<file path="src/rtl/traffic_led_monitor.sv">
// traffic_led_monitor
// Passive observer for the 6-bit traffic-light LED bus. It registers the bus,
// decodes it into a phase, times each phase and records the first illegal
// pattern, illegal transition or early exit from a GO/WARN phase. The block
// has no path back onto the LED bus.
module traffic_led_monitor #(
    parameter int MIN_GREEN  = 8,
    parameter int MIN_YELLOW = 3,
    parameter int DWELL_W    = 16
) (
    input  logic               clk,
    input  logic               rst,
    input  logic [5:0]         led_in,
    input  logic               clear,
    output logic [2:0]         phase,
    output logic               phase_change,
    output logic [DWELL_W-1:0] dwell,
    output logic [DWELL_W-1:0] last_dwell,
    output logic [15:0]        change_count,
    output logic               violation,
    output logic [1:0]         viol_code,
    output logic [7:0]         viol_count
);

    localparam logic [2:0] PH_UNKNOWN   = 3'd0;
    localparam logic [2:0] PH_MAIN_GO   = 3'd1;
    localparam logic [2:0] PH_MAIN_WARN = 3'd2;
    localparam logic [2:0] PH_ALL_RED   = 3'd3;
    localparam logic [2:0] PH_SIDE_GO   = 3'd4;
    localparam logic [2:0] PH_SIDE_WARN = 3'd5;
    localparam logic [2:0] PH_EMERG     = 3'd6;
    localparam logic [2:0] PH_ILLEGAL   = 3'd7;

    localparam logic [1:0] VC_NONE    = 2'd0;
    localparam logic [1:0] VC_PATTERN = 2'd1;
    localparam logic [1:0] VC_TRANS   = 2'd2;
    localparam logic [1:0] VC_SHORT   = 2'd3;

    localparam logic [DWELL_W-1:0] DWELL_MAX = {DWELL_W{1'b1}};
    localparam logic [DWELL_W-1:0] DWELL_ONE = {{(DWELL_W-1){1'b0}}, 1'b1};
    localparam logic [DWELL_W-1:0] MIN_G     = DWELL_W'(MIN_GREEN);
    localparam logic [DWELL_W-1:0] MIN_Y     = DWELL_W'(MIN_YELLOW);

    // Map a lamp pattern {main RYG, side RYG} onto a phase; both emergency
    // flash states collapse onto one phase so flashing is not a change.
    function automatic logic [2:0] decode_led(input logic [5:0] led);
        logic [2:0] ph;
        case (led)
            6'b001100: ph = PH_MAIN_GO;
            6'b010100: ph = PH_MAIN_WARN;
            6'b100100: ph = PH_ALL_RED;
            6'b100001: ph = PH_SIDE_GO;
            6'b100010: ph = PH_SIDE_WARN;
            6'b010010: ph = PH_EMERG;
            6'b000000: ph = PH_EMERG;
            default:   ph = PH_ILLEGAL;
        endcase
        return ph;
    endfunction

    // Allowed successor check for a transition out of a legal phase.
    function automatic logic is_legal(input logic [2:0] from_ph, input logic [2:0] to_ph);
        logic ok;
        case (from_ph)
            PH_MAIN_GO:   ok = (to_ph == PH_MAIN_WARN) || (to_ph == PH_EMERG);
            PH_MAIN_WARN: ok = (to_ph == PH_ALL_RED)   || (to_ph == PH_EMERG);
            PH_ALL_RED:   ok = (to_ph == PH_MAIN_GO)   || (to_ph == PH_SIDE_GO) ||
                               (to_ph == PH_EMERG);
            PH_SIDE_GO:   ok = (to_ph == PH_SIDE_WARN) || (to_ph == PH_EMERG);
            PH_SIDE_WARN: ok = (to_ph == PH_ALL_RED)   || (to_ph == PH_EMERG);
            PH_EMERG:     ok = (to_ph == PH_ALL_RED);
            default:      ok = 1'b0;
        endcase
        return ok;
    endfunction

    logic [5:0]         led_q_r;
    logic               led_valid_r;
    logic [2:0]         phase_r;
    logic               phase_change_r;
    logic [DWELL_W-1:0] dwell_r;
    logic [DWELL_W-1:0] last_dwell_r;
    logic [15:0]        change_count_r;
    logic               violation_r;
    logic [1:0]         viol_code_r;
    logic [7:0]         viol_count_r;

    logic [2:0]         decoded_s;
    logic               change_s;
    logic               count_s;
    logic               short_s;
    logic [1:0]         code_s;
    logic               event_s;

    // Decode the registered bus and detect a phase change. The first sample
    // after reset is not yet valid, so the cleared register is not mistaken
    // for an emergency-off pattern.
    always_comb begin
        decoded_s = decode_led(led_q_r);
        change_s  = led_valid_r && (decoded_s != phase_r);
        count_s   = change_s && (phase_r != PH_UNKNOWN);
    end

    // Early-exit test on the phase currently being left.
    always_comb begin
        short_s = 1'b0;
        case (phase_r)
            PH_MAIN_GO, PH_SIDE_GO:     short_s = (dwell_r < MIN_G);
            PH_MAIN_WARN, PH_SIDE_WARN: short_s = (dwell_r < MIN_Y);
            default:                    short_s = 1'b0;
        endcase
    end

    // Classify a change into at most one violation code, highest priority first;
    // leaving UNKNOWN or ILLEGAL is a resync and is not checked.
    always_comb begin
        code_s = VC_NONE;
        if (!change_s) begin
            code_s = VC_NONE;
        end else if (decoded_s == PH_ILLEGAL) begin
            code_s = VC_PATTERN;
        end else if ((phase_r == PH_UNKNOWN) || (phase_r == PH_ILLEGAL)) begin
            code_s = VC_NONE;
        end else if (!is_legal(phase_r, decoded_s)) begin
            code_s = VC_TRANS;
        end else if ((decoded_s != PH_EMERG) && short_s) begin
            code_s = VC_SHORT;
        end else begin
            code_s = VC_NONE;
        end
        event_s = (code_s != VC_NONE);
    end

    // Input register and phase/dwell tracking.
    always_ff @(posedge clk) begin
        if (rst) begin
            led_q_r        <= 6'd0;
            led_valid_r    <= 1'b0;
            phase_r        <= PH_UNKNOWN;
            phase_change_r <= 1'b0;
            dwell_r        <= {DWELL_W{1'b0}};
            last_dwell_r   <= {DWELL_W{1'b0}};
        end else begin
            led_q_r        <= led_in;
            led_valid_r    <= 1'b1;
            phase_change_r <= change_s;
            if (change_s) begin
                phase_r      <= decoded_s;
                last_dwell_r <= dwell_r;
                dwell_r      <= DWELL_ONE;
            end else if (led_valid_r && (dwell_r != DWELL_MAX)) begin
                dwell_r <= dwell_r + DWELL_ONE;
            end else begin
                dwell_r <= dwell_r;
            end
        end
    end

    // Statistics and sticky violation state; a coincident event beats clear.
    always_ff @(posedge clk) begin
        if (rst) begin
            change_count_r <= 16'd0;
            violation_r    <= 1'b0;
            viol_code_r    <= VC_NONE;
            viol_count_r   <= 8'd0;
        end else begin
            if (clear) begin
                change_count_r <= count_s ? 16'd1 : 16'd0;
            end else if (count_s) begin
                change_count_r <= change_count_r + 16'd1;
            end else begin
                change_count_r <= change_count_r;
            end

            if (event_s && (clear || !violation_r)) begin
                violation_r <= 1'b1;
                viol_code_r <= code_s;
            end else if (clear) begin
                violation_r <= 1'b0;
                viol_code_r <= VC_NONE;
            end else begin
                violation_r <= violation_r;
                viol_code_r <= viol_code_r;
            end

            if (clear) begin
                viol_count_r <= event_s ? 8'd1 : 8'd0;
            end else if (event_s && (viol_count_r != 8'd255)) begin
                viol_count_r <= viol_count_r + 8'd1;
            end else begin
                viol_count_r <= viol_count_r;
            end
        end
    end

    assign phase        = phase_r;
    assign phase_change = phase_change_r;
    assign dwell        = dwell_r;
    assign last_dwell   = last_dwell_r;
    assign change_count = change_count_r;
    assign violation    = violation_r;
    assign viol_code    = viol_code_r;
    assign viol_count   = viol_count_r;

endmodule

</file>
<file path="config.mk">
export PLATFORM = asap7
export DESIGN_NAME = traffic_led_monitor
export DESIGN_NICKNAME = d
export VERILOG_FILES = /design/src/rtl/traffic_led_monitor.sv
export SDC_FILE = /design/constraint.sdc
export NUM_CORES = 1
export LEC_CHECK = 0
export BUFFER_PORTS_ARGS = -buffer_cell BUFx4_ASAP7_75t_R
export CAP_MARGIN = 40
export CORE_MARGIN = 2.5
export CORE_UTILIZATION = 45
export CORNER = BC
export CTS_BUF_LIST = BUFx16f_ASAP7_75t_R
export CTS_CLUSTER_DIAMETER = 25
export DETAILED_ROUTE_END_ITERATION = 7
export PLACE_DENSITY = 0.75
export REMOVE_ABC_BUFFERS = 1
export SYNTH_ARGS = -nofsm -noshare
export SYNTH_HDL_FRONTEND = slang
export SYNTH_SLANG_ARGS = --single-unit
</file>
<file path="constraint.sdc">
# times in ps, capacitances in fF
create_clock -name clk -period 360 [get_ports clk]
set_input_delay 18 -clock clk [delete_from_list [all_inputs] [get_ports clk]]
set_output_delay 18 -clock clk [all_outputs]
set_load 5 [all_outputs]
</file>
==> flow_metrics.tcl, run 1 <==
set metrics [dict create \
    clk_pin_slew_worst_paths_ps 8 \
    r2r-start "led_q_r[3]" \
    rows 39 \
    cts_sinks 70 \
    setup-violations-final 0 \
    cp-startpoint "led_q_r[3]" \
    ant_nets 0 \
    cts_tree "built" \
    cts_setup_buffers 0 \
    ys_top_cells_by_count "74 x INVx1, 70 x DFFHQNx1, 32 x OA211x2, 29 x NAND2x1, 25 x AND2x2" \
    antennaDiodeCount 0 \
    synth_cell_types 32 \
    finalHoldViolCount 0 \
    critPathLaunchType "register" \
    yosysMostFrequentCell "INVx1" \
    wl_per_cell_um 1.858 \
    layout.nets 501 \
    dr_wl_m3_um 498 \
    power.density_nw_per_um2 12250 \
    worstPathArrival_ps 361 \
    grt_overflow 0 \
    p_leak_uw 0.04237 \
    cts_inserted_buffers 9 \
    stdcell_area_um2 64.37 \
    cap_violations 0 \
    hold_path.class "in2reg" \
    netlist_area_um2 53.01 \
    grt_pass1_wl_mm 1.689 \
    post-route-min-period_ps 329.6 \
    grt_use_total_pct 5.134 \
    drive_above_1_share_pct 38.46 \
    m2Wirelength_um 400 \
    ir_drop_uv 6226 \
    die_h_um 15.85 \
    relSlewSlack_pct 57.88 \
    synth-seq-cells 70 \
    num_io_pins 72 \
    synth_top_cell_by_area "DFFHQNx1" \
    rsz0062_at_grt "false" \
    synth_ff_type "DFFHQNx1" \
    fin_skew_ps 3.541 \
    critPathKind "reg2reg" \
    grt_start_max_net_pins 37 \
    path_max_fanout 36 \
    syn2layout_area_growth_pct 21.42 \
    netlist_instances 424 \
    min_from "clear" \
    fp.dieW_um 15.85 \
    end_kind "register" \
    status "complete, no violations" \
    start_util_pct 46.62 \
    synthArstFlopShare_pct 0 \
    grt_pass1_vias 3562 \
    min_period_over_period_pct 91.54 \
    netlist_top_cells_area "DFFHQNx1 39%, OA211x2 7.0%, INVx1 6.1%" \
    yosysWarningCount 1 \
    tightestPinTransition_ps 134.8 \
    routabilityCongestion 0.5332 \
    root_buffer "BUFx16f" \
    io_buffers 71 \
    core_area_um2 113.7 \
    tns_ps 0 \
    wl_m4_um 128 \
    avgSynthCellArea_um2 0.1250 \
    place_area_um2 60.74 \
    ys_seq_area_share_pct 38.50 \
    synth_top_cell_area_share_pct 38.50 \
    clockBufferDepth 2 \
    drt-initial-drc-count 78 \
    dieArea_um2 251.3 \
    routed_wl_mm 1.063 \
    dp_hpwl_um 827 \
    vias 3766 \
    drv_slew 0 \
    viasPerCell 6.584 \
    clk_latency_ps 38 \
    dr.pass1.iters 4 \
    fmax_ghz 3.034 \
    crit_required_ps 391 \
    drc 0 \
    htreeDepth 3 \
]
sequential cells by signal, summed over array words and instances, names as in the netlist, 2 cells and up:
signal / count
viol_count: 8
change_count: 16
phase: 3
last_dwell: 16
viol_code: 2
led_q_r: 6
dwell: 16
cells in the final DEF, fill, tap and decap left out, types with 4 or more instances in the layout:
cell type and instances:
INVx1 75, BUFx4 71, DFFHQNx1 70, OA211x2 32, NAND2x1 29, AND2x2 25
AND3x1 22, OR3x1 22, OAI21x1 19, OR4x1 15, NOR2x1 12, XNOR2x2 11
OR2x2 11, OA21x2 10, BUFx16f 9, AND4x1 8, AOI21x1 7, BUFx2 7
OR5x1 6, AO21x1 6, XNOR2x1 5, XOR2x2 4
layer usage:
metal | global-route usage (%) | up-vias | part of all wire (%)
M1 | - | 1545 | -
M2 | 10.51 | 1985 | 38
M3 | 10.18 | 195 | 47
M4 | 2.716 | 41 | 12
M5 | 1.639 | 0 | 3.3
M6 | 0 | 0 | 0
M7 | 0 | - | 0
repair_timing:
| action | CTS | global route |
|---|---|---|
| resized for setup | 0 | 0 |
| hold buffers | 7 | 0 |
| hold endpoints to repair | 10 | 0 |
through the flow:
stage | hold WS [ps] | setup slack (ps) | total power (µW) | cells | util, %
6_report | 8.037 | 30.45 | 788.7 | 572 | 56.60
5_1_grt | 7.414 | 23.22 | 805.9 | 572 | 56.60
4_1_cts | 6.926 | 39.71 | 792.5 | 572 | 56.60
3_5_place_dp | 37.17 | 38.59 | 438.9 | 552 | 53.41
3_3_place_gp | 36.92 | 42.36 | 437.8 | 552 | 53.41
2_1_floorplan | 12.73 | 14.25 | 409.6 | 401 | -
cell families (layout without fill, tap and decap cells):
logic type | count (synthesis) | after routing | share of synthesized area [%]
simple gates | 155 | 155 | 27.01
buf+inv | 97 | 167 | 9.818
compound gates | 82 | 82 | 18.48
flops | 70 | 70 | 38.50
xor+xnor | 20 | 20 | 6.188
final timing paths:
kind                endpoint  slack, ps  cells after the start
max                 dwell[1]         30                      8
min          change_count[0]          8                      3
max reg2reg         dwell[1]         30                      8
min reg2reg     viol_code[0]         46                      2
area by class of cell:
class	count	area (µm²)
multi-input combinational	257	27.40
timing repair buffer	80	7.932
tap	78	2.274
inverter	74	3.237
clock inverter	4	0.2333
clock buffer	9	2.887
sequential	70	20.41
fill	589	49.35
report_power, final:
part	switching, µW	internal, µW	total, µW	leakage, µW
clock	125	230	355	0.00307
sequential	14.5	307	322	0.0114
combinational	58.7	53.2	112	0.0279
total	198	590	789	0.0424
critical path: stages (launching register included):
cell      delay (ps)
DFFHQNx1          65
NAND2x2           16
OR4x1             35
OA211x2           35
XNOR2x1           19
AO31x2            18
BUFx3             31
AND2x2            43
OA211x2           35
(Power assumes the default switching activity.)
==> run 2, diff against run 1 <==
Clock period 360 ps to 315 ps, I/O delays scaled along.
==> flow_metrics.tcl, run 2 (synthesis results as in run 1) <==
set metrics [dict create \
    post-place-ws_ps 10.50 \
    wl_per_cell_um 1.833 \
    post-route-min-period_ps 305.9 \
    min_period_over_period_pct 97.12 \
    cp_cell_sequence "NAND2x2 > OR4x1 > OA211x2 > XNOR2x1 > AO31x2 > OR5x1 > OR5x1 > XNOR2x1 > AND2x4" \
    grt_overflow 0 \
    placed_cells 566 \
    htreeDepth 3 \
    crit_required_ps 345 \
    drt-initial-drc-count 60 \
    hold_path.class "in2reg" \
    dp_hpwl_um 851 \
    finalNonFillerCells 588 \
    rows 39 \
    dr.pass1.iters 4 \
    dieArea_um2 251.3 \
    slowest_delay_ps 59 \
    power.density_nw_per_um2 13950 \
    setup_slack_ps 9.074 \
    min_from "clear" \
    ant_nets 0 \
    worstPathArrival_ps 336 \
    drc 0 \
    cap_violations 0 \
    grt_pass1_vias 3514 \
    viasPerCell 6.466 \
    m2Wirelength_um 414 \
    drv_slew 0 \
    start_util_pct 46.62 \
    clk_pin_slew_worst_paths_ps 8 \
    critPathLaunchType "register" \
    fmax_ghz 3.269 \
    critPathTopFamily "simple AND/OR/NAND/NOR gates" \
    fillCellCount 555 \
    tightestPinTransition_ps 99.12 \
    crit_buf_inv 0 \
    rsz0062_at_grt "false" \
    cts_inserted_buffers 9 \
    hold_depth 3 \
    routed_wl_mm 1.078 \
    finalHoldViolCount 0 \
    path_max_fanout 8 \
    wl_m4_um 122 \
    holdWs_ps 5.706 \
    layout.nets 515 \
    hold_end "change_count[0]" \
    dr_wl_m3_um 496 \
    status "complete, no violations" \
    relSlewSlack_pct 69.02 \
    r2r_cells 9 \
    end_kind "register" \
    root_buffer "BUFx16f" \
    die_h_um 15.85 \
    vias 3802 \
    syn2layout_area_growth_pct 24.23 \
    setup-violations-final 0 \
    r2r-start "led_q_r[3]" \
    critPathKind "reg2reg" \
    tns_ps 0 \
    final_cell_mix "76 x INVx1, 71 x BUFx4, 70 x DFFHQNx1" \
    cts_setup_buffers 0 \
    drive_above_1_share_pct 40.20 \
    num_io_pins 72 \
    core_area_um2 113.7 \
    routabilityCongestion 0.5488 \
    layout_commonest_cell "INVx1" \
    cts_sinks 70 \
    crit-reg2reg-capture "change_count[15]" \
    clk_latency_ps 39 \
    fp.dieW_um 15.85 \
    p_leak_uw 0.04394 \
    reg2reg_slack_ps 9 \
    cts_tree "built" \
    antennaDiodeCount 0 \
    fin_skew_ps 4.284 \
    grt_pass1_wl_mm 1.722 \
    clockBufferDepth 2 \
    top_layer_used "M5" \
    grt_use_total_pct 5.316 \
    io_buffers 71 \
    crit_slowest_cell "DFFHQNx1" \
    ir_drop_uv 9334 \
    final_util_pct 57.91 \
    grt_start_max_net_pins 38 \
]
[run 2: cell types whose count changed in the layout (fill, tap and decap cells not counted)]
cell / delta
BUFx3: +12
BUFx6f: +2
INVx1: +1
INVx5: +1
[run 2: worst max-delay path by stage]
stage	to	slack, ps	startpoint	depth (start not counted)
floorplan	change_count[15]	-31	led_q_r[5]	9
global placement	viol_count[0]	13	led_q_r[3]	11
detailed placement	viol_count[0]	11	led_q_r[3]	11
CTS	change_count[15]	11	led_q_r[3]	9
global route	viol_count[0]	2	led_q_r[3]	11
finish	change_count[15]	9	led_q_r[3]	9
[run 2: layout make-up]
| class | count | area [µm²] | area share [%] |
|---|---|---|---|
| Inverter | 74 | 3.237 | 4.915 |
| Clock buffer | 9 | 2.887 | 4.383 |
| Sequential cell | 70 | 20.41 | 30.99 |
| Tap cell | 78 | 2.274 | 3.454 |
| Multi-Input combinational cell | 257 | 27.40 | 41.60 |
| Clock inverter | 6 | 0.3791 | 0.5756 |
| Timing Repair Buffer | 94 | 9.273 | 14.08 |
[run 2: power by group]
group,internal (µW),switching [µW]
clock network,266,151
registers,351,12.1
logic,65.6,73.3
total,683,236
[run 2: through the flow]
step	area [µm²]	total power, µW
after floorplan	51.04	468.1
final	65.86	918.9
after detailed placement	62.08	508.5
after global placement	62.08	507.3
after CTS	65.86	923.5
after global routing	65.86	940.4
[run 2: repair_timing]
| item | 4_1_cts | 5_1_grt |
|---|---|---|
| hold buffers | 7 | 0 |
| gates resized for setup | 0 | 0 |
| endpoints found under the hold margin | 10 | 0 |
[run 2: worst min-delay path: cells and delay by family]
kind,cells,cell delay [ps]
buffers and inverters,1,20
AO/OA/AOI/OAI,2,16
[run 2: routing by layer]
layer | up-vias | track usage, %
M6 | 0 | 0
M3 | 183 | 10.00
M1 | 1573 | -
M2 | 2002 | 11.03
M4 | 44 | 2.842
M7 | - | 0
M5 | 0 | 2.218
==> run 3, diff against run 2 <==
--- a/config.mk
+++ b/config.mk
@@ -8,4 +8,5 @@
 export BUFFER_PORTS_ARGS = -buffer_cell BUFx4_ASAP7_75t_R
 export CAP_MARGIN = 40
+export CORE_ASPECT_RATIO = 1.1
 export CORE_MARGIN = 2.5
 export CORE_UTILIZATION = 45
==> constraint.sdc (replaced) <==
# times in ps, capacitances in fF
create_clock -name clk -period 315 [get_ports clk]
set_input_delay 0 -clock clk [delete_from_list [all_inputs] [get_ports clk]]
set_output_delay 0 -clock clk [all_outputs]
set_load 5 [all_outputs]
==> flow_metrics.tcl, run 3 (synthesis results as in run 1) <==
set metrics [dict create \
    status "complete, no violations" \
    root_buffer "BUFx16f" \
    wl_per_cell_um 1.814 \
    power.switching_uw 237.3 \
    grt_start_max_net_pins 38 \
    p_leak_uw 0.04446 \
    io_buffers 71 \
    crit_slowest_cell "DFFHQNx1" \
    viasPerCell 6.388 \
    drc 0 \
    cts_inserted_buffers 9 \
    end_kind "register" \
    antennaDiodeCount 0 \
    layout_commonest_cell "INVx1" \
    post-route-min-period_ps 301.9 \
    tns_ps 0 \
    ir_drop_uv 6918 \
    grt_overflow 0 \
    dr.pass1.iters 4 \
    fp.dieW_um 15.35 \
    drt-initial-drc-count 75 \
    wl_m4_um 101 \
    grt_pass1_vias 3597 \
    core_area_um2 113.6 \
    grt_pass1_wl_mm 1.742 \
    power.total_uw 947.8 \
    dp_hpwl_um 837.3 \
    worstPathArrival_ps 327 \
    dr_wl_m3_um 524 \
    cap_violations 0 \
    p_sw_share_pct 25.04 \
    final_cell_mix "76 x INVx1, 71 x BUFx4, 70 x DFFHQNx1" \
    tightestPinTransition_ps 102.7 \
    critPathKind "reg2reg" \
    htreeDepth 3 \
    routabilityCongestion 0.5298 \
    crit-reg2reg-capture "viol_count[6]" \
    finalNonFillerCells 601 \
    finalHoldViolCount 0 \
    min_period_over_period_pct 95.84 \
    routed_wl_mm 1.090 \
    layout.nets 523 \
    fin_skew_ps 3.477 \
    cpMostUsedCell "BUFx3" \
    rows 41 \
    stdcell_area_um2 66.75 \
    drv_slew 0 \
    num_io_pins 72 \
    cp_cell_sequence "BUFx3 > OR4x1 > AO21x1 > AO221x1 > OA31x2 > OA211x2 > NOR2x1 > BUFx3 > OR3x1 > AND3x1" \
    critPathLaunchType "register" \
    fmax_ghz 3.312 \
    ant_nets 0 \
    pwr-share-seq_pct 38.3 \
    place_area_um2 61.97 \
    cts_setup_buffers 0 \
    clk_latency_ps 38 \
    slowest_delay_ps 54 \
    path_max_fanout 13 \
    p_comb_share_pct 14.8 \
    m2Wirelength_um 424 \
    holdWs_ps 1.507 \
    grt_use_total_pct 5.311 \
    reg2reg_slack_ps 13 \
    crit_required_ps 340 \
    rsz0062_at_grt "false" \
    setup-violations-final 0 \
    cts_tree "built" \
    r2r_cells 10 \
    clk_pin_slew_worst_paths_ps 8 \
    dieArea_um2 251.4 \
    r2r-start "led_q_r[3]" \
    die_h_um 16.38 \
    relSlewSlack_pct 67.90 \
    p_clk_share_pct 46.9 \
    cts_sinks 70 \
    min_from "clear" \
    drive_above_1_share_pct 41.23 \
    hold_path.class "in2reg" \
    hold_depth 4 \
    start_util_pct 46.68 \
    clockBufferDepth 2 \
    vias 3839 \
    placed_cells 568 \
    syn2layout_area_growth_pct 25.91 \
    power.density_nw_per_um2 14200 \
    hold_end "change_count[0]" \
    intPower_uw 710.4 \
]
run 3: area by class of cell:
cell class | count | area (µm²)
flip-flops and latches | 70 | 20.41
clock inverters | 6 | 0.3353
well taps | 82 | 2.391
multi-input cells | 257 | 27.40
repair buffers | 102 | 9.769
clock buffers | 10 | 3.208
inverters | 74 | 3.237
fillers | 618 | 46.83
run 3: critical path: cells and delay by family, from the launching register on:
kind                   cells  cell delay (ps)
AOI/OAI and AO/OA          4              107
and+or+nand+nor            4               76
DFF                        1               54
buffers and inverters      2               49
run 3: timing repair:
action,4_1_cts,5_1_grt
hold endpoints to repair,12,0
resized for setup,0,0
hold buffers,17,0
run 3: worst max-delay path by stage:
stage	start	slack [ps]	cells after the start	to
floorplan	led_q_r[5]	-31	9	change_count[15]
global placement	led_q_r[3]	18	9	change_count[15]
detailed placement	led_q_r[3]	14	9	change_count[14]
CTS	led_q_r[3]	17	9	change_count[15]
global route	led_q_r[3]	7	9	change_count[15]
finish	led_q_r[3]	13	10	viol_count[6]
run 3: power groups by stage:
| stage | clock, µW | sequential, µW | combinational (µW) |
|---|---|---|---|
| final | 444 | 363 | 140 |
| after global placement | 0 | 371 | 135 |
| after global routing | 458 | 364 | 146 |
| after floorplan | 0 | 374 | 94.5 |
| after detailed placement | 0 | 371 | 136 |
| after CTS | 447 | 364 | 141 |
run 3: per-layer routing:
| layer | global-route usage, % | up-vias | part of all wire, % |
|---|---|---|---|
| M7 | 0 | - | 0 |
| M6 | 0 | 0 | 0 |
| M5 | 1.754 | 0 | 3.6 |
| M4 | 2.742 | 42 | 9.3 |
| M3 | 10.35 | 148 | 48 |
| M2 | 11.11 | 2055 | 39 |
| M1 | - | 1594 | - |
run 3: stage by stage:
stage,worst slack (ps),util [%]
2_1_floorplan,-30.75,-
6_report,13.10,58.77
5_1_grt,7.419,58.77
3_3_place_gp,17.64,54.56
4_1_cts,16.56,58.77
3_5_place_dp,14.25,54.56
